$ cat config.mk
export PLATFORM = ihp-sg13g2
export DESIGN_NAME = capture_sequencer
export DESIGN_NICKNAME = d
export VERILOG_FILES = /design/src/rtl/ipsm_pkg.sv /design/src/rtl/capture_sequencer_pixel_packer.sv /design/src/rtl/capture_sequencer.sv
export SDC_FILE = /design/constraint.sdc
export NUM_CORES = 1
export LEC_CHECK = 0
export BUFFER_PORTS_ARGS = -buffer_cell sg13g2_buf_2
export CAP_MARGIN = 20
export CORE_MARGIN = 25
export CORE_UTILIZATION = 52
export DETAILED_ROUTE_END_ITERATION = 16
export PLACE_DENSITY = 0.76
export SLEW_MARGIN = 20
export SYNTH_ARGS = -nofsm -noshare
export SYNTH_HDL_FRONTEND = slang
export SYNTH_SLANG_ARGS = --single-unit
$ cat constraint.sdc
create_clock -name pxlclk -period 1.4 [get_ports pxlclk]
set_input_delay 0.28 -clock pxlclk [delete_from_list [all_inputs] [get_ports pxlclk]]
set_output_delay 0.28 -clock pxlclk [all_outputs]
set_load 0.02 [all_outputs]
$ cat src/rtl/ipsm_pkg.sv
// Shared constants and state type for the 28x28 image capture path.
package ipsm_pkg;

  typedef enum logic [2:0] {
    IDLE,
    ARM,
    SKIP,
    SYNC,
    CAPT,
    DONE
  } capt_state_t;

  localparam int IMG_PIXELS = 784;
  localparam int PIX_W      = 8;
  localparam int WORD_W     = 256;
  localparam int LANES      = WORD_W / PIX_W;
  localparam int LANE_W     = $clog2(LANES);
  localparam int PIX_CNT_W  = $clog2(IMG_PIXELS + 1);
  localparam int CNT_W      = 4;

endpackage

$ cat src/rtl/capture_sequencer_pixel_packer.sv
// Packs successive pixels into byte lanes of one DMEM word; o_word always
// shows the register contents with the current input merged into its lane.
module pixel_packer
  import ipsm_pkg::*;
(
  input  logic              clk,
  input  logic              rst,
  input  logic              i_clear,
  input  logic              i_pix_en,
  input  logic [PIX_W-1:0]  i_data,
  output logic [WORD_W-1:0] o_word,
  output logic              o_lane_full
);

  logic [LANE_W-1:0] r_lane;
  logic [WORD_W-1:0] r_lanes;

  always_comb begin
    o_word = r_lanes;
    o_word[r_lane*PIX_W +: PIX_W] = i_data;
  end

  assign o_lane_full = (r_lane == LANE_W'(LANES - 1));

  always_ff @(posedge clk) begin
    if (rst || i_clear) begin
      r_lanes <= '0;
      r_lane  <= '0;
    end else if (i_pix_en) begin
      if (o_lane_full) begin
        r_lanes <= '0;
        r_lane  <= '0;
      end else begin
        r_lanes <= o_word;
        r_lane  <= r_lane + LANE_W'(1);
      end
    end
  end

endmodule

$ cat src/rtl/capture_sequencer.sv
// Sequences one frame-aligned 28x28 capture per start request and streams
// packed pixel words to DMEM, retrying on short frames.
module capture_sequencer
  import ipsm_pkg::*;
#(
  parameter int ADDR_W      = 7,
  parameter int BASE_ADDR   = 0,
  parameter int SKIP_FRAMES = 2,
  parameter int MAX_RETRY   = 3
) (
  input  logic              pxlclk,
  input  logic              rst,
  input  logic              iStart,
  input  logic              iAbort,
  input  logic              iFVAL,
  input  logic              iDVAL,
  input  logic [PIX_W-1:0]  iDATA,
  output logic              oBusy,
  output logic              oDone,
  output logic              oErr,
  output logic              oDmem_wren,
  output logic [ADDR_W-1:0] oDmem_addr,
  output logic [WORD_W-1:0] oDmem_data
);

  localparam logic [CNT_W-1:0]     SKIP_L   = CNT_W'(SKIP_FRAMES);
  localparam logic [CNT_W-1:0]     RETRY_L  = CNT_W'(MAX_RETRY);
  localparam logic [PIX_CNT_W-1:0] LAST_PIX = PIX_CNT_W'(IMG_PIXELS - 1);
  localparam logic [ADDR_W-1:0]    BASE_L   = ADDR_W'(BASE_ADDR);

  capt_state_t          r_state, w_next;
  logic                 r_fval_d;
  logic [PIX_CNT_W-1:0] r_pix_cnt;
  logic [ADDR_W-1:0]    r_word_cnt;
  logic [CNT_W-1:0]     r_skip_cnt, r_retry_cnt;
  logic                 r_err, r_wren;
  logic [ADDR_W-1:0]    r_addr;
  logic [WORD_W-1:0]    r_data;

  logic w_rise, w_fall, w_pix_ok, w_last, w_take, w_wr;
  logic w_start, w_clr, w_skip_inc, w_retry_inc, w_set_err, w_lane_full;
  logic [WORD_W-1:0] w_word;

  assign w_rise   = iFVAL & ~r_fval_d;
  assign w_fall   = ~iFVAL & r_fval_d;
  // The rising-edge cycle in SYNC already carries pixel 0.
  assign w_pix_ok = iDVAL & ~iAbort &
                    ((r_state == CAPT) | ((r_state == SYNC) & w_rise));
  assign w_last   = (r_pix_cnt == LAST_PIX);
  // The final pixel wins over a coincident frame fall.
  assign w_take   = w_pix_ok & (~w_fall | w_last);
  assign w_wr     = w_take & (w_lane_full | w_last);

  always_comb begin
    w_next      = r_state;
    w_start     = 1'b0;
    w_clr       = 1'b0;
    w_skip_inc  = 1'b0;
    w_retry_inc = 1'b0;
    w_set_err   = 1'b0;
    if (iAbort && (r_state != IDLE)) begin
      w_next = IDLE;
      w_clr  = 1'b1;
    end else begin
      unique case (r_state)
        IDLE: if (iStart && !iAbort) begin
          w_next  = ARM;
          w_start = 1'b1;
          w_clr   = 1'b1;
        end
        ARM: if (!iFVAL) w_next = (SKIP_FRAMES > 0) ? SKIP : SYNC;
        SKIP: if (w_fall) begin
          if (r_skip_cnt + CNT_W'(1) == SKIP_L) w_next = SYNC;
          else w_skip_inc = 1'b1;
        end
        SYNC: if (w_rise) w_next = (w_take && w_last) ? DONE : CAPT;
        CAPT: begin
          if (w_take && w_last) begin
            w_next = DONE;
          end else if (w_fall) begin
            w_clr       = 1'b1;
            w_retry_inc = 1'b1;
            if (r_retry_cnt + CNT_W'(1) <= RETRY_L) begin
              w_next = SYNC;
            end else begin
              w_set_err = 1'b1;
              w_next    = DONE;
            end
          end
        end
        DONE: w_next = IDLE;
        default: w_next = IDLE;
      endcase
    end
  end

  always_ff @(posedge pxlclk) begin
    if (rst) begin
      r_state     <= IDLE;
      r_fval_d    <= 1'b0;
      r_pix_cnt   <= '0;
      r_word_cnt  <= '0;
      r_skip_cnt  <= '0;
      r_retry_cnt <= '0;
      r_err       <= 1'b0;
      r_wren      <= 1'b0;
      r_addr      <= BASE_L;
      r_data      <= '0;
    end else begin
      r_state  <= w_next;
      r_fval_d <= iFVAL;
      if (w_clr) begin
        r_pix_cnt  <= '0;
        r_word_cnt <= '0;
      end else if (w_take) begin
        r_pix_cnt <= r_pix_cnt + PIX_CNT_W'(1);
        if (w_lane_full) r_word_cnt <= r_word_cnt + ADDR_W'(1);
      end
      if (w_start) r_skip_cnt <= '0;
      else if (w_skip_inc) r_skip_cnt <= r_skip_cnt + CNT_W'(1);
      if (w_start) r_retry_cnt <= '0;
      else if (w_retry_inc) r_retry_cnt <= r_retry_cnt + CNT_W'(1);
      if (w_start) r_err <= 1'b0;
      else if (w_set_err) r_err <= 1'b1;
      r_wren <= w_wr;
      if (w_wr) begin
        r_addr <= BASE_L + r_word_cnt;
        r_data <= w_word;
      end
    end
  end

  pixel_packer u_packer (
    .clk        (pxlclk),
    .rst        (rst),
    .i_clear    (w_clr),
    .i_pix_en   (w_take),
    .i_data     (iDATA),
    .o_word     (w_word),
    .o_lane_full(w_lane_full)
  );

  assign oBusy      = (r_state != IDLE);
  assign oDone      = (r_state == DONE);
  assign oErr       = r_err;
  assign oDmem_wren = r_wren;
  assign oDmem_addr = r_addr;
  assign oDmem_data = r_data;

endmodule

Word-level counts from Yosys, hierarchy flattened
Cells that the tools add are included.
{"block": "classes", "n_addsub": 6, "order_cmp": 1, "n_shift": 2, "eq_ne": 14, "n_reduce_logical": 12, "n_mux": 31, "bitwise": 14}
{"op": "$bwmux 256", "count": 1}
{"op": "$mux 256", "count": 1}
{"op": "$shift 8x34->256 const A", "count": 1}
{"op": "$shiftx 8x34->256", "count": 1}
{"op": "$neg 8->34", "count": 1}
{"op": "$mux 3", "count": 8}
{"op": "$mux 1", "count": 18}
{"op": "$pmux 3 s5", "count": 1}
{"op": "$add 10x1->10 const B", "count": 1}
{"op": "$eq 10x10->1 const B", "count": 1}
{"op": "$ne 2x2->1 const B", "count": 5}
{"op": "$add 4x1->4 const B", "count": 2}
{"op": "$add 7x1->7 const B", "count": 1}
{"op": "$and 1x1->1", "count": 7}
{"op": "$eq 3x2->1 const B", "count": 2}
{"op": "$eq 3x3->1 const B", "count": 2}
{"op": "$reduce_and 6->1", "count": 1}
{"op": "$reduce_or 2->1", "count": 3}
{"op": "$add 5x1->5 const B", "count": 1}
{"op": "$eq 5x5->1 const B", "count": 1}
{"op": "$mux 5", "count": 1}
{"op": "$eq 4x2->1 const B", "count": 1}
{"op": "$le 4x2->1 const B", "count": 1}
{"op": "$not 1->1", "count": 4}
{"op": "other kinds (10)", "count": 14}
{"block": "word_totals", "output_inout_bits": 267, "wordCells": 92, "inputBits": 14, "regBits": 555}

Longest topological paths before layout
Gate-level depths: netlist of the first run.
{"block": "logic_depth", "depth_word": 11, "mapped_depth": 12, "ltp_nobuf": 5}

Modules after synthesis
Synthesis of the first run repeated with hierarchy kept, for this count alone.
{"block": "hier_totals", "hier_cells": 2953, "area_unflattened_um2": 50837.7}
{"mod": "capture_sequencer", "area_each_um2": 25628.4, "instances": 1, "seq_area_each_um2": 14402.7, "cells_each": 1368}
{"mod": "pixel_packer", "area_each_um2": 25209.3, "instances": 1, "seq_area_each_um2": 12786.1, "cells_each": 1585}

Worst setup path after synthesis of the first run
No wires, ideal clock.
{"block": "synth_timing", "path_kind": "input -> register", "from": "in iFVAL", "to": "reg r_data[144] (netlist: oDmem_data[144])", "setup_slack_ns": -0.001, "required_ns": 1.272, "stages": 11, "path_buffers": 6, "arrival_time_ns": 1.273, "setup_time_ns": 0.128, "cell_sequence": "buf_8 > nand3b_1 > or3_1 > buf_4 > a22oi_1 > buf_8 > buf_16 > buf_16 > buf_16 > nand2_2 > a21oi_2"}
{"block": "synth_via", "elab_chain_cells": 6, "word_cells_on_any_way": 10, "cone_classes": "bitwise (10)"}
{"item": "start, declared", "line_no": "capture_sequencer.sv:15", "source": "input logic iFVAL,"}
{"item": "$and 1x1->1 / $not 1->1 (equally long branches)", "line_no": "capture_sequencer.sv:44, capture_sequencer.sv:45"}
{"item": "$and 1x1->1 (on tied branches)", "line_no": "capture_sequencer.sv:48, capture_sequencer.sv:45"}
{"item": "$or 1x1->1 / $not 1->1 (equally long branches)", "line_no": "capture_sequencer.sv:48, capture_sequencer.sv:51"}
{"item": "$and 1x1->1 / $or 1x1->1 (equally long branches)", "line_no": "capture_sequencer.sv:47, capture_sequencer.sv:51"}
{"item": "$and 1x1->1 *", "line_no": "capture_sequencer.sv:51", "source": "assign w_take = w_pix_ok & (~w_fall | w_last);"}
{"item": "$and 1x1->1 *", "line_no": "capture_sequencer.sv:52", "source": "assign w_wr = w_take & (w_lane_full | w_last);"}
{"item": "end signal, assigned", "line_no": "capture_sequencer.sv:128", "source": "r_data <= w_word;"}
{"item": "end, declared", "line_no": "capture_sequencer.sv:38", "source": "logic [WORD_W-1:0] r_data;"}
Every way passes the cells marked *; elsewhere a longest branch is shown, timed or not.
A chain may end at the register's enable or synchronous reset.

Worst setup path after layout of the first run
{"block": "layout_timing", "from": "reg r_pix_cnt[0]", "to": "reg u_packer.r_lanes[216]"}
{"block": "layout_via", "elab_chain_cells": 8}
{"item": "start, declared", "line_no": "capture_sequencer.sv:33", "source": "logic [PIX_CNT_W-1:0] r_pix_cnt;"}
{"item": "start signal, assigned", "line_no": "capture_sequencer.sv:116", "source": "r_pix_cnt <= r_pix_cnt + PIX_CNT_W'(1);"}
{"item": "$eq 10x10->1 *", "line_no": "capture_sequencer.sv:49", "source": "assign w_last = (r_pix_cnt == LAST_PIX);"}
{"item": "$or 1x1->1", "line_no": "capture_sequencer.sv:51"}
{"item": "$and 1x1->1", "line_no": "capture_sequencer.sv:51"}
{"item": "$logic_and 1x1->1", "line_no": "capture_sequencer.sv:78", "source": "if (w_take && w_last) begin"}
{"item": "$mux 1", "line_no": "capture_sequencer.sv:78"}
{"item": "$pmux 1 s2", "line_no": "capture_sequencer.sv:65", "source": "unique case (r_state)"}
{"item": "$mux 1", "line_no": "capture_sequencer.sv:61", "source": "if (iAbort && (r_state != IDLE)) begin"}
{"item": "$logic_or 1x1->1", "line_no": "capture_sequencer_pixel_packer.sv:26", "source": "if (rst || i_clear) begin"}
{"item": "end signal, assigned", "line_no": "capture_sequencer_pixel_packer.sv:34", "source": "r_lanes <= o_word;"}
{"item": "end, declared", "line_no": "capture_sequencer_pixel_packer.sv:16", "source": "logic [WORD_W-1:0] r_lanes;"}
Marks and branches as above.

==> results.txt, run 1 <==
- Across all layers, the routed design uses around 26,000 vias.
- Dividing total power by cell area gives a power density of 496 nW/um2.
* Placed instance area: around 65,000 um2
- In the final layout, the multi-input gates occupy around 24,000 um2.
- Synthesis-to-layout area growth: 34.4%
- Count of final hold-check violations: 0
* Standard-cell rows: 87
* Maximum frequency from static timing analysis: between 600 and 700 MHz
- Number of tap cells inserted: 0
- For this block, wires on Metal2 add up to about 72 mm.
- Number of buffers inserted by hold repair at cts: 0
- Between clock sinks in the finished design, the worst skew comes to between 0.01 and 0.015 ns.
- The die covers 145,000 um2.
- The sequential cells in the finished layout cover a total of approximately 27,000 um2.
- Total iterations of the first detailed-routing run: 5
- Via count of the first global-routing pass: ~27,000
- Main synth FF type: sg13g2_dfrbpq_1
* Post-DR wirelength/cell: between 30 and 40 um
* Highest fanout seen on the critical path: 8
* Die X-Extent: about 380 um
- Worst path max stage delay: about 0.31 ns
* Final Cycle Share: 118%
- Die Height: about 380 um
* IR Drop Worst-Case VDD: ~0.013 V
- The routed design uses roughly 6.5 mm of Metal4 wire.
* Number of antenna repair diodes: 0
* Worst Reg-to-Reg Cells: 9
- The first routing iteration left between 1,500 and 2,000 violations.
- For flop-to-flop paths, the worst setup slack is -0.25 ns.
- Uppermost layer routed: Metal5
* Number of cells produced by synthesis: 3,235
- The tightest min-delay check is of the reg2reg type.
- STA classifies the critical path startpoint as a flop.
* Remaining antenna violation count after routing: 0
- The worst register-to-register path begins at r_pix_cnt[0].
- Dpl hpwl: between 90 and 100 mm
- Along the worst hold path, the cell count comes to 1.
- Final-layout fill cell count: 4,452
- Fraction of final layout cells sized beyond drive strength 1: roughly 30%
- Ports: 281
* Worst reg2reg path endpoint: u_packer.r_lanes[216]
* Failing checks: fanout limit, setup timing
- Entering global routing, the biggest net connects 17 pins.
* Final Cell Area: 76,600 um2
- Post-synthesis sequential element count: roughly 560
- Setup repair after global routing missed its margin: true
* Detail Route Metal3 WL: 59.3 mm
- Buffers placed on the I/O ports in this run total 280.
* Ordered list of cells on the worst path: and4_1 -> nand4_1 -> buf_2 -> buf_8 -> buf_16 -> a221oi_1 -> buf_4 -> nand2b_1 -> a21oi_2
- The number of slew-limit violations in the final report is 0.
* Setup slack of the critical path after layout: -0.248 ns
- The initial utilization of the core area, before any placement, comes to between 50 and 60%.
- At the later pin of the worst-skew pair, clock insertion delay measures 0.34 ns.
- After clock tree synthesis, the clock-pin slew on the worst setup and hold paths is approximately 0.030 ns.
* Count of final setup violators: 535
- Area of the mapped netlist: about 57,000 um2
- Core ar.: ~110,000 um2
- At the placement stage, the worst setup path has a slack of -0.423 ns.
- Initial antenna violation count: 0
- Setup total negative slack on the finished layout was measured at -67.03 ns.
- Clock period minus final worst setup slack: about 1.6 ns
- The flow ran to the end, but the final reports show violations.
- Clock tree synthesis selected as its root buffer the cell sg13g2_buf_16.
- Summed over all layers, the routed wires come to 138 mm.
* Number of clock sinks: 555
- The worst setup path is captured at a flop.
- The design draws 38.0 mW.
- Final hold analysis gives a worst-case slack of around 0.27 ns.
* Max-Cap Viols: 0
- The first global-routing pass estimated roughly 200 mm of wire.
- The clock passes through at most 3 buffers.
- TritonCTS Buffers: 87
* Post-route DRC violation count: 0
- Post-detailed-route via-to-cell ratio: 5.89
* Crit Path Category: reg2reg
* Number of max-fanout violations in the final report: 1
* GR Overflow Total: 0
- Required time worst endpoint: 1.61 ns
- STA puts the critical path data arrival time at 1.86 ns.
- Placer congestion estimate: between 0.5 and 0.6
- Sequential cells were found to cover between 40 and 50% of the synthesized design area.
- Global-route usage over all layers: approximately an eighth
* Yosys warning total: 1
- The slowest stage of the critical path belongs to the cell sg13g2_a221oi_1.
- Final nets: 4,447
- Relative slew margins: ~86%
* Syn avg cell area: 17.6 um2
- Slew @ Worst Pin: roughly 0.35 ns
- Destination of the worst hold path: u_packer.r_lanes[254]
- Min-delay src: u_packer.r_lanes[254]
- TritonCTS built the clock tree.
- CTS built an H-tree with a depth of 4.
- Leakage component of the power: around 2800 nW
* Unique cell type count in the Yosys netlist: 36
==> cells by family after synthesis <==
kind of cell | count (synthesis) | share of synthesized area, %
buf+inv | 576 | 12.6
compound gates | 765 | 14.9
flops | 555 | 47.7
other cells | 1 | 0.0127
simple gates | 1064 | 16.1
xor+xnor | 17 | 0.433
mux | 257 | 8.18
==> metal layers <==
| layer | vias up | global-route usage (%) |
|---|---|---|
| Metal5 | - | 0.00471 |
| Metal4 | 11 | 0.387 |
| Metal1 | 13000 | - |
| Metal3 | 894 | 18.7 |
| Metal2 | 12200 | 29.4 |
==> worst max path at each step <==
stage	startpoint	to	slack (ns)	depth (start not counted)
after detailed placement	iDVAL	oDmem_data[52]	-0.42	10
after CTS	r_pix_cnt[0]	u_packer.r_lanes[216]	-0.16	9
final	r_pix_cnt[0]	u_packer.r_lanes[216]	-0.25	9
after floorplan	r_pix_cnt[1]	oDmem_data[144]	0.003	12
after global placement	iDVAL	u_packer.r_lanes[220]	-0.38	9
after global routing	r_pix_cnt[0]	oDmem_data[153]	-0.32	12
==> state kept, by name (all words and copies together), names as in the netlist <==
register / flops
oDmem_data: 256
u_packer.r_lanes: 256
r_retry_cnt: 4
r_state: 3
r_pix_cnt: 10
oDmem_wren: 1
r_skip_cnt: 4
u_packer.r_lane: 5
r_fval_d: 1
oDmem_addr: 7
oErr: 1
r_word_cnt: 7
==> report_power, final <==
group	switching [mW]	internal, mW
Sequential	0.00407	21.5
Clock	5.08	10.2
Combinational	0.871	0.429
==> cell type report <==
type / instances / area share [%]
flip-flops and latches: 555 / 35.5
tie cells: 555 / 5.26
inverters: 189 / 1.34
multi-input cells: 2103 / 31.5
clock buffers: 98 / 5.80
repair buffers: 942 / 20.6
==> worst max-delay path, delay by kind of cell (launching register included) <==
kind / cells / cell delay [ns]
buffers and inverters: 4 / 0.52
AO/OA/AOI/OAI: 2 / 0.38
AND/OR/NAND/NOR: 3 / 0.40
flip-flops: 1 / 0.20
==> cell usage after synthesis, types with 50 or more instances <==
library cell / number / area share (%)
sg13g2_buf_2: 104 / 1.7
sg13g2_a21oi_2: 138 / 3.5
sg13g2_buf_8: 85 / 3.5
sg13g2_nand2_2: 53 / 1.0
sg13g2_buf_1: 85 / 1.1
sg13g2_a21o_1: 175 / 3.9
sg13g2_nand3_1: 191 / 3.0
sg13g2_buf_4: 82 / 2.1
sg13g2_nand2_1: 313 / 4.0
sg13g2_nor2_1: 50 / 0.64
sg13g2_mux2_1: 257 / 8.2
sg13g2_dfrbpq_1: 555 / 48
sg13g2_nand2b_1: 353 / 5.6
sg13g2_a21oi_1: 403 / 6.4
sg13g2_inv_1: 189 / 1.8
==> per-stage QoR <==
| step | std cells | util (%) |
|---|---|---|
| floorplan | 3789 | - |
| global placement | 4265 | 59.4 |
| detailed placement | 4275 | 59.5 |
| CTS | 4430 | 69.0 |
| global route | 4442 | 70.6 |
| finish | 4442 | 70.6 |
==> cell usage in the layout, fill, tap and decap left out, types with 48 or more instances in the layout <==
| cell type | n |
|---|---|
| sg13g2_inv_1 | 188 |
| sg13g2_nand2_2 | 227 |
| sg13g2_buf_1 | 234 |
| sg13g2_nand2b_1 | 344 |
| sg13g2_buf_2 | 364 |
| sg13g2_dfrbpq_1 | 552 |
| sg13g2_a21o_1 | 174 |
| sg13g2_buf_4 | 48 |
| sg13g2_a21oi_2 | 285 |
| sg13g2_mux2_1 | 257 |
| sg13g2_nor2_1 | 49 |
| sg13g2_buf_8 | 152 |
| sg13g2_a21oi_1 | 256 |
| sg13g2_nand3_1 | 191 |
| sg13g2_tiehi | 555 |
| sg13g2_nand2_1 | 139 |
| sg13g2_buf_16 | 242 |
==> repair_timing <==
item | CTS | global route
resized for setup | 592 | 241
pin swaps | 273 | 143
endpoints found under the setup margin | 534 | 546
setup buffers | 64 | 27
No activity file was read; power rests on OpenSTA's default activity.
==> run 2: changes to the inputs <==
--- a/config.mk
+++ b/config.mk
@@ -7,7 +7,6 @@
 export LEC_CHECK = 0
 export BUFFER_PORTS_ARGS = -buffer_cell sg13g2_buf_2
 export CAP_MARGIN = 20
-export CORE_MARGIN = 25
 export CORE_UTILIZATION = 52
 export DETAILED_ROUTE_END_ITERATION = 16
 export PLACE_DENSITY = 0.76
==> run 2 against run 1 <==
The run still ends with fanout limit, setup timing unresolved. Critical path depth increased by 2. Routed wire length is 1.7% lower. Via count is 0.42% lower. Clock skew shrank 0.0030 ns. Combinational power about the same. Count of clock-buffer cells in the layout stayed put. Power barely moved. Critical endpoint is now oDmem_data[118]. Highest routed layer unchanged.
==> results.txt, run 2 (synthesis gave the netlist of run 1 again) <==
- The worst setup margin came to -0.137 ns (was -0.248 ns).
- The number of max-cap violations came to 0 (unchanged).
* Top library cells by usage in the layout, fill and taps aside: sg13g2_tiehi, sg13g2_dfrbpq_1, sg13g2_buf_2, sg13g2_nand2b_1, sg13g2_a21oi_2 (unchanged)
* Clock-pin slew of the registers on the worst-case setup and hold paths: 0.03 ns (about the same)
- The H-tree depth is 4 (unchanged).
- Number of tap cells inserted: 0 (unchanged)
* Slew @ Worst Pin: 0.276 ns (was 0.353 ns)
- The worst reg2reg path startpoint is r_pix_cnt[2] (was r_pix_cnt[0]).
* Ports: 281 (unchanged)
- The number of sinks driven by the clock tree came to 555 (unchanged).
- Sort of element at the end of the critical path: flop (unchanged)
* Cell count of the worst hold path: 3 (was 1)
- Pin count of the biggest net entering global routing: 17 (unchanged)
* Setup repair after global routing missed its margin: true (unchanged)
* Buffers on Ports: 280 (unchanged)
- The height of the die was 366 um (was 381 um).
- The placeable core region is 109,000 um2 (about the same).
- Number of max-fanout violations in the final report: 1 (unchanged)
- The iteration count of the initial detailed-routing pass was 5 (unchanged).
* Clock tree from TritonCTS: done (unchanged)
- The category of the critical setup timing path is reg2reg (unchanged).
- The overall global routing resource usage came to 12.2% (was 11.9%).
- Worst reg2reg path endpoint: oDmem_data[118] (was u_packer.r_lanes[216])
* Standard-cell rows: 87 (unchanged)
- DP Cell Count: 4,262 (was 4,275)
* Data arrival time of the worst path: 1.75 ns (was 1.86 ns)
* Destination of the worst hold path: r_fval_d (was u_packer.r_lanes[254])
- Initial antenna violation count: 0 (unchanged)
- The die span in x is 366 um (was 381 um).
* CTS max path bufs: 3 (unchanged)
* IR Drop Worst-Case VDD: 0.0207 V (was 0.0125 V)
* Global-route wire length before repair: 191 mm (was 200 mm)
* Relative slew margins: 89.0% (was 85.9%)
- Failing checks: fanout limit, setup timing (unchanged)
- Library cell used as clock root buffer: sg13g2_buf_16 (unchanged)
- The area enclosed by the die boundary was 134,000 um2 (was 145,000 um2).
* Leading cell type in the layout, fill and taps excluded: sg13g2_tiehi (unchanged)
- Number of vias after detailed routing: 26,100 (was 26,200)
- The final clock period utilization by the worst path was 110% (was 118%).
* Synthesis-to-layout area growth: 32.3% (was 34.4%)
- The number of DRC violations after detailed routing was 0 (unchanged).
- The shortest period the worst path allows came to 1.54 ns (was 1.65 ns).
- Clock insertion delay at the later pin of the skew report: 0.34 ns (about the same)
- The worst hold slack after final layout came to 0.212 ns (was 0.269 ns).
- Final Cell Area: 75,400 um2 (was 76,600 um2)
- The final routed wire length divided by cell count came to 30.5 um (was 31.0 um).
* Highest fanout seen on the critical path: 8 (unchanged)
- The detail-routed via count per cell came to 5.88 (was 5.89).
* WL final: 135 mm (was 138 mm)
* Worst hold path type: in2reg (was reg2reg)
* TritonCTS Buffers: 87 (unchanged)
* Worst Skew: 0.00727 ns (was 0.0103 ns)
- Violation count after the first detailed-routing iteration: 1,812 (was 1,877)
- The source of the worst hold timing path was iFVAL (was u_packer.r_lanes[254]).
* PD cells: 504 nW/um2 (was 496 nW/um2)
- The post-detailed-route count of antenna-violating nets was 0 (unchanged).
* Worst Reg-to-Reg Cells: 11 (was 9)
- The setup-violating endpoint count in the final report came to 492 (was 535).
- Worst setup slack for register-to-register paths: -0.14 ns (was -0.25 ns)
- Via count of the first global-routing pass: 25,900 (was 26,500)
* Placer congestion estimate: 0.522 (was 0.527)
* Fin Setup TNS: -26.67 ns (was -67.03 ns)
* Fin cells: 4,432 (was 4,442)
- Required time worst endpoint: 1.61 ns (about the same)
* Critical Path Source Type: flop (unchanged)
- The leakage dissipation is 2800 nW (was 2770 nW).
* Number of pins with negative max-slew slack in the final report: 0 (unchanged)
- Maximum frequency from static timing analysis: 651 MHz (was 607 MHz)
- Number of antenna repair diodes: 0 (unchanged)
- The final net count was 4,437 (was 4,447).
- Result of the run: finished, violations left (unchanged)
- GR Overflow Total: 0 (unchanged)
* Fraction of final layout cells sized beyond drive strength 1: 30.1% (was 30.2%)
- The starting density of the core was 52.4% (was 52.5%).
* Placed instance area: 64,500 um2 (was 64,600 um2)
* Minimum setup slack after placement: -0.521 ns (was -0.423 ns)
* Dpl hpwl: 94.6 mm (was 96.4 mm)
* Count of final hold-check violations: 0 (unchanged)
-- run 2: cell count changes in the layout (fill, tap and decap cells not counted), sizes merged --
cell / change
buf: -10
-- run 2: area by class of cell --
type                       count  area (um2)
sequential                   555       27200
clock buffer                  98        4450
tie                          555        4030
inverter                     189        1030
timing repair buffer         932       14800
multi-input combinational   2103       24000
fill                        4634       33300
-- run 2: how the worst max path moves through the flow --
| stage | from | end | slack [ns] | cells after the start |
|---|---|---|---|---|
| detailed placement | iAbort | oDmem_data[185] | -0.52 | 11 |
| global placement | iFVAL | u_packer.r_lanes[147] | -0.21 | 9 |
| global route | r_pix_cnt[2] | oDmem_data[34] | -0.23 | 10 |
| CTS | r_pix_cnt[0] | oDmem_data[82] | -0.09 | 10 |
| finish | r_pix_cnt[2] | oDmem_data[118] | -0.14 | 11 |
| floorplan | r_pix_cnt[1] | oDmem_data[144] | 0.003 | 12 |
-- run 2: per-stage QoR --
| stage | util [%] | total power, mW |
|---|---|---|
| after floorplan | - | 22.3 |
| after global placement | 59.2 | 22.8 |
| after detailed placement | 59.3 | 22.8 |
| after CTS | 66.2 | 37.9 |
| after global routing | 69.4 | 38.7 |
| final | 69.4 | 38.0 |
-- run 2: power breakdown --
part | switching [mW] | internal, mW | total, mW
Clock | 5.09 | 10.2 | 15.3
Sequential | 0.00364 | 21.5 | 21.5
Combinational | 0.869 | 0.421 | 1.29
Total | 5.97 | 32.1 | 38.0
-- run 2: what timing repair did --
| action | 4_1_cts | 5_1_grt |
|---|---|---|
| gates cloned | 0 | 0 |
| setup buffers | 51 | 44 |
| hold buffers | 0 | 0 |
| gates resized for setup | 346 | 372 |
| setup endpoints to repair | 522 | 549 |
| pin swaps | 137 | 189 |
-- run 2: critical path, cell delays in order (launching register included) --
cell and delay [ns]:
sg13g2_dfrbpq_1 0.19, sg13g2_and4_1 0.18, sg13g2_nand4_1 0.11, sg13g2_buf_4 0.12
sg13g2_a22oi_1 0.15, sg13g2_buf_4 0.18, sg13g2_buf_16 0.10, sg13g2_buf_16 0.08
sg13g2_buf_16 0.07, sg13g2_buf_8 0.07, sg13g2_nand2b_1 0.07, sg13g2_a21oi_1 0.07
-- run 2: routing by layer --
metal / GRT usage (%) / wire length (um) / up-vias
Metal2: 30.2 / 71600 / 12200
Metal4: 0.154 / 5900 / 4
Metal1: - / - / 13000
Metal3: 19.3 / 57700 / 869
Metal5: 0 / 56 / -
==> run 3: changes to the inputs <==
--- a/config.mk
+++ b/config.mk
@@ -7,9 +7,12 @@
 export LEC_CHECK = 0
 export BUFFER_PORTS_ARGS = -buffer_cell sg13g2_buf_2
 export CAP_MARGIN = 20
-export CORE_UTILIZATION = 52
+export CELL_PAD_IN_SITES_DETAIL_PLACEMENT = 0
+export CELL_PAD_IN_SITES_GLOBAL_PLACEMENT = 2
+export CORE_UTILIZATION = 38
 export DETAILED_ROUTE_END_ITERATION = 16
-export PLACE_DENSITY = 0.76
+export PLACE_DENSITY_LB_ADDON = 0.1
+export REMOVE_ABC_BUFFERS = 1
 export SLEW_MARGIN = 20
 export SYNTH_ARGS = -nofsm -noshare
 export SYNTH_HDL_FRONTEND = slang
==> run 3 against run 2 <==
The run still ends with fanout limit, setup timing unresolved. Non-clock buffer count increased by 26. Sequential cell count did not move. Core utilization decreased by 18 points. Critical path type unchanged.
==> results.txt, run 3 (synthesis gave the netlist of run 1 again) <==
* Result of the run: finished, violations left (unchanged)
- Starting density of the core: 38.2% (was 52.4%)
- Fin Setup TNS: -9.92 ns (was -26.67 ns)
- Global-route wire length before repair: 200 mm (was 191 mm)
* Clock network power share: 40.2% (was 40.1%)
- The area enclosed by the die boundary was 178,000 um2 (was 134,000 um2).
- The power density of the placed cells came to 501 nW/um2 (was 504 nW/um2).
- Required time worst endpoint: 1.62 ns (was 1.61 ns)
- Post-DR wirelength/cell: 30.4 um (was 30.5 um)
- Minimum setup slack after placement: -0.477 ns (was -0.521 ns)
- Number of buffers inserted by hold repair at cts: 0 (unchanged)
- Final nets: 4,463 (was 4,437)
- Hold slack final: 0.239 ns (was 0.212 ns)
- Core ar.: 149,000 um2 (was 109,000 um2)
* Setup repair after global routing missed its margin: true (unchanged)
- The post-detailed-route count of antenna-violating nets is 0 (unchanged).
* Net switching share of the total power: 15.8% (was 15.7%)
- The worst setup margin came to -0.0897 ns (was -0.137 ns).
* Placed instance area: 65,800 um2 (was 64,500 um2)
- Min-delay src: iFVAL (unchanged)
- The count of input and output buffers was 280 (unchanged).
* Number of pins with negative max-slew slack in the final report: 0 (unchanged)
* Slew @ Worst Pin: 0.289 ns (was 0.276 ns)
* Internal power: 32.1 mW (about the same)
* TritonCTS Buffers: 87 (unchanged)
- The fraction of final layout cells with drive strength greater than 1 was 29.0% (was 30.1%).
* DP Cell Count: 4,312 (was 4,262)
- Post-detailed-route via-to-cell ratio: 5.51 (was 5.88)
- The final clock period utilization by the worst path is 106% (was 110%).
- The count of inserted tapcells came to 0 (unchanged).
- Die X-Extent: 422 um (was 366 um)
* Total iterations of the first detailed-routing run: 4 (was 5)
* Count of final setup violators: 286 (was 492)
* Clock-pin slew of the registers on the worst-case setup and hold paths: 0.03 ns (about the same)
- The worst min-delay path category is in2reg (unchanged).
* Clock insertion delay at the later pin of the skew report: 0.35 ns (was 0.34 ns)
* Leading cell type in the layout, fill and taps excluded: sg13g2_tiehi (unchanged)
- Cell with the biggest individual delay on the critical path: sg13g2_dfrbpq_2 (was sg13g2_dfrbpq_1)
* Library cell used as clock root buffer: sg13g2_buf_16 (unchanged)
- Detail Route Metal3 WL: 60.0 mm (was 57.7 mm)
- The number of DRC violations after detailed routing was 0 (unchanged).
- The power spent charging and discharging nets was 6.04 mW (was 5.97 mW).
* Number of vias after detailed routing: 24,600 (was 26,100)
* Worst setup slack for register-to-register paths: -0.09 ns (was -0.14 ns)
- The placed wire-length estimate after detailed placement was 104 mm (was 94.6 mm).
* Metal4 wire len: 1.60 mm (was 5.90 mm)
* Fin cells: 4,458 (was 4,432)
* Pin count of the biggest net entering global routing: 17 (unchanged)
- Cell count of the worst hold path: 3 (unchanged)
* Sort of element at the end of the critical path: flop (unchanged)
* Worst Skew: 0.0120 ns (was 0.00727 ns)
* Final Cell Area: 76,200 um2 (was 75,400 um2)
* Placer congestion estimate: 0.488 (was 0.522)
- Ordered list of cells on the worst path: and4_1 -> nand4_1 -> buf_4 -> buf_8 -> buf_16 -> buf_2 -> buf_8 -> a221oi_1 -> buf_4 -> nand2b_1 -> a21oi_2 (was and4_1 -> nand4_1 -> buf_4 -> a22oi_1 -> buf_4 -> buf_16 -> buf_16 -> buf_16 -> buf_8 -> nand2b_1 -> a21oi_1).
- H-tree depth: 4 (unchanged)
* Initial antenna violation count: 0 (unchanged)
- IR Drop Worst-Case VDD: 0.0203 V (was 0.0207 V)
- Number of max-fanout violations in the final report: 1 (unchanged)
- Metal2 wire length: 73.7 mm (was 71.6 mm)
* Top library cells by usage in the layout, fill and taps aside: sg13g2_tiehi, sg13g2_dfrbpq_1, sg13g2_buf_2, sg13g2_nand2b_1, sg13g2_a21oi_1 (was sg13g2_tiehi, sg13g2_dfrbpq_1, sg13g2_buf_2, sg13g2_nand2b_1, sg13g2_a21oi_2)
* Worst path max stage delay: 0.18 ns (was 0.19 ns)
- Max-Cap Viols: 0 (unchanged)
* CTS max path bufs: 3 (unchanged)
* Worst reg2reg path endpoint: u_packer.r_lanes[237] (was oDmem_data[118])
* Via count of the first global-routing pass: 26,200 (was 25,900)
- The kind of start point of the critical path is a flop (unchanged).
- Number of clock sinks: 555 (unchanged)
* Relative slew margins: 88.5% (was 89.0%)
- Violation count after the first detailed-routing iteration: 907 (was 1,812)
- The leakage dissipation was 5170 nW (was 2800 nW).
- WL final: 135 mm (about the same)
* Number of antenna repair diodes: 0 (unchanged)
- The part of the total power dissipated in sequential elements came to 56.3% (was 56.5%).
- The core utilization of the finished layout was 51.1% (was 69.4%).
- Ports: 281 (unchanged)
- Synthesis-to-layout area growth: 33.7% (was 32.3%)
- Die Height: 422 um (was 366 um)
- Worst Reg-to-Reg Cells: 11 (unchanged)
* Global-route usage over all layers: 9.64% (was 12.2%)
* Destination of the worst hold path: r_fval_d (unchanged)
- Maximum frequency from static timing analysis: 671 MHz (was 651 MHz)
- Highest fanout seen on the critical path: 8 (unchanged)
- Critical R2R Launch: r_pix_cnt[0] (was r_pix_cnt[2])
- The overall power is 38.2 mW (was 38.0 mW).
- The combinational share of power was 3.5% (was 3.4%).
* Failing checks: fanout limit, setup timing (unchanged)
- Standard-cell rows: 102 (was 87)
- Clock period minus final worst setup slack: 1.49 ns (was 1.54 ns)
- Count of final hold-check violations: 0 (unchanged)
* GR Overflow Total: 0 (unchanged)
- The endpoint arrival time on the critical path is 1.71 ns (was 1.75 ns).
- The TritonCTS clock tree is done (unchanged).
- The category of the critical setup timing path is reg2reg (unchanged).
-- run 3: cell count changes in the layout (fill, tap and decap cells not counted), sizes merged --
cell	delta
buf	+26
-- run 3: critical path, delay by kind of cell (launching register included) --
kind,cells,cell delay (ns)
simple gates,3,0.37
compound gates,2,0.21
flops,1,0.18
buf+inv,6,0.62
-- run 3: layout make-up --
cell class,count,area (um2)
clock buffer,98,4450
fill,8399,73000
inverter,189,1030
multi-input combinational,2103,23800
sequential,555,27200
tie,555,4030
timing repair buffer,958,15700
-- run 3: routing by layer --
| metal | track usage, % | part of all wire [%] | vias up |
|---|---|---|---|
| Metal5 | 0 | 0 | - |
| Metal4 | 0.0676 | 1.2 | 0 |
| Metal3 | 15.6 | 44 | 248 |
| Metal2 | 23.6 | 54 | 11200 |
| Metal1 | - | - | 13100 |
-- run 3: power by group through the flow --
stage / combinational (mW) / sequential [mW] / clock (mW)
6_report: 1.34 / 21.5 / 15.3
4_1_cts: 1.32 / 21.5 / 15.5
5_1_grt: 1.47 / 21.5 / 16.1
2_1_floorplan: 0.371 / 21.7 / 0
3_3_place_gp: 1.28 / 21.7 / 0
3_5_place_dp: 1.28 / 21.7 / 0
-- run 3: timing repair --
action,in CTS,in global routing
cloned,0,0
endpoints found under the setup margin,529,539
setup buffers,48,17
pin swaps,186,103
resized for setup,452,187
-- run 3: how the worst max path moves through the flow --
stage | start | endpoint | slack [ns] | depth (start not counted)
finish | r_pix_cnt[0] | u_packer.r_lanes[237] | -0.09 | 11
detailed placement | iFVAL | oDmem_data[2] | -0.48 | 13
floorplan | r_pix_cnt[1] | oDmem_data[137] | -9.82 | 5
CTS | r_pix_cnt[0] | u_packer.r_lanes[185] | -0.13 | 10
global placement | iDVAL | u_packer.r_lanes[243] | -0.30 | 11
global route | r_pix_cnt[0] | u_packer.r_lanes[130] | -0.19 | 11
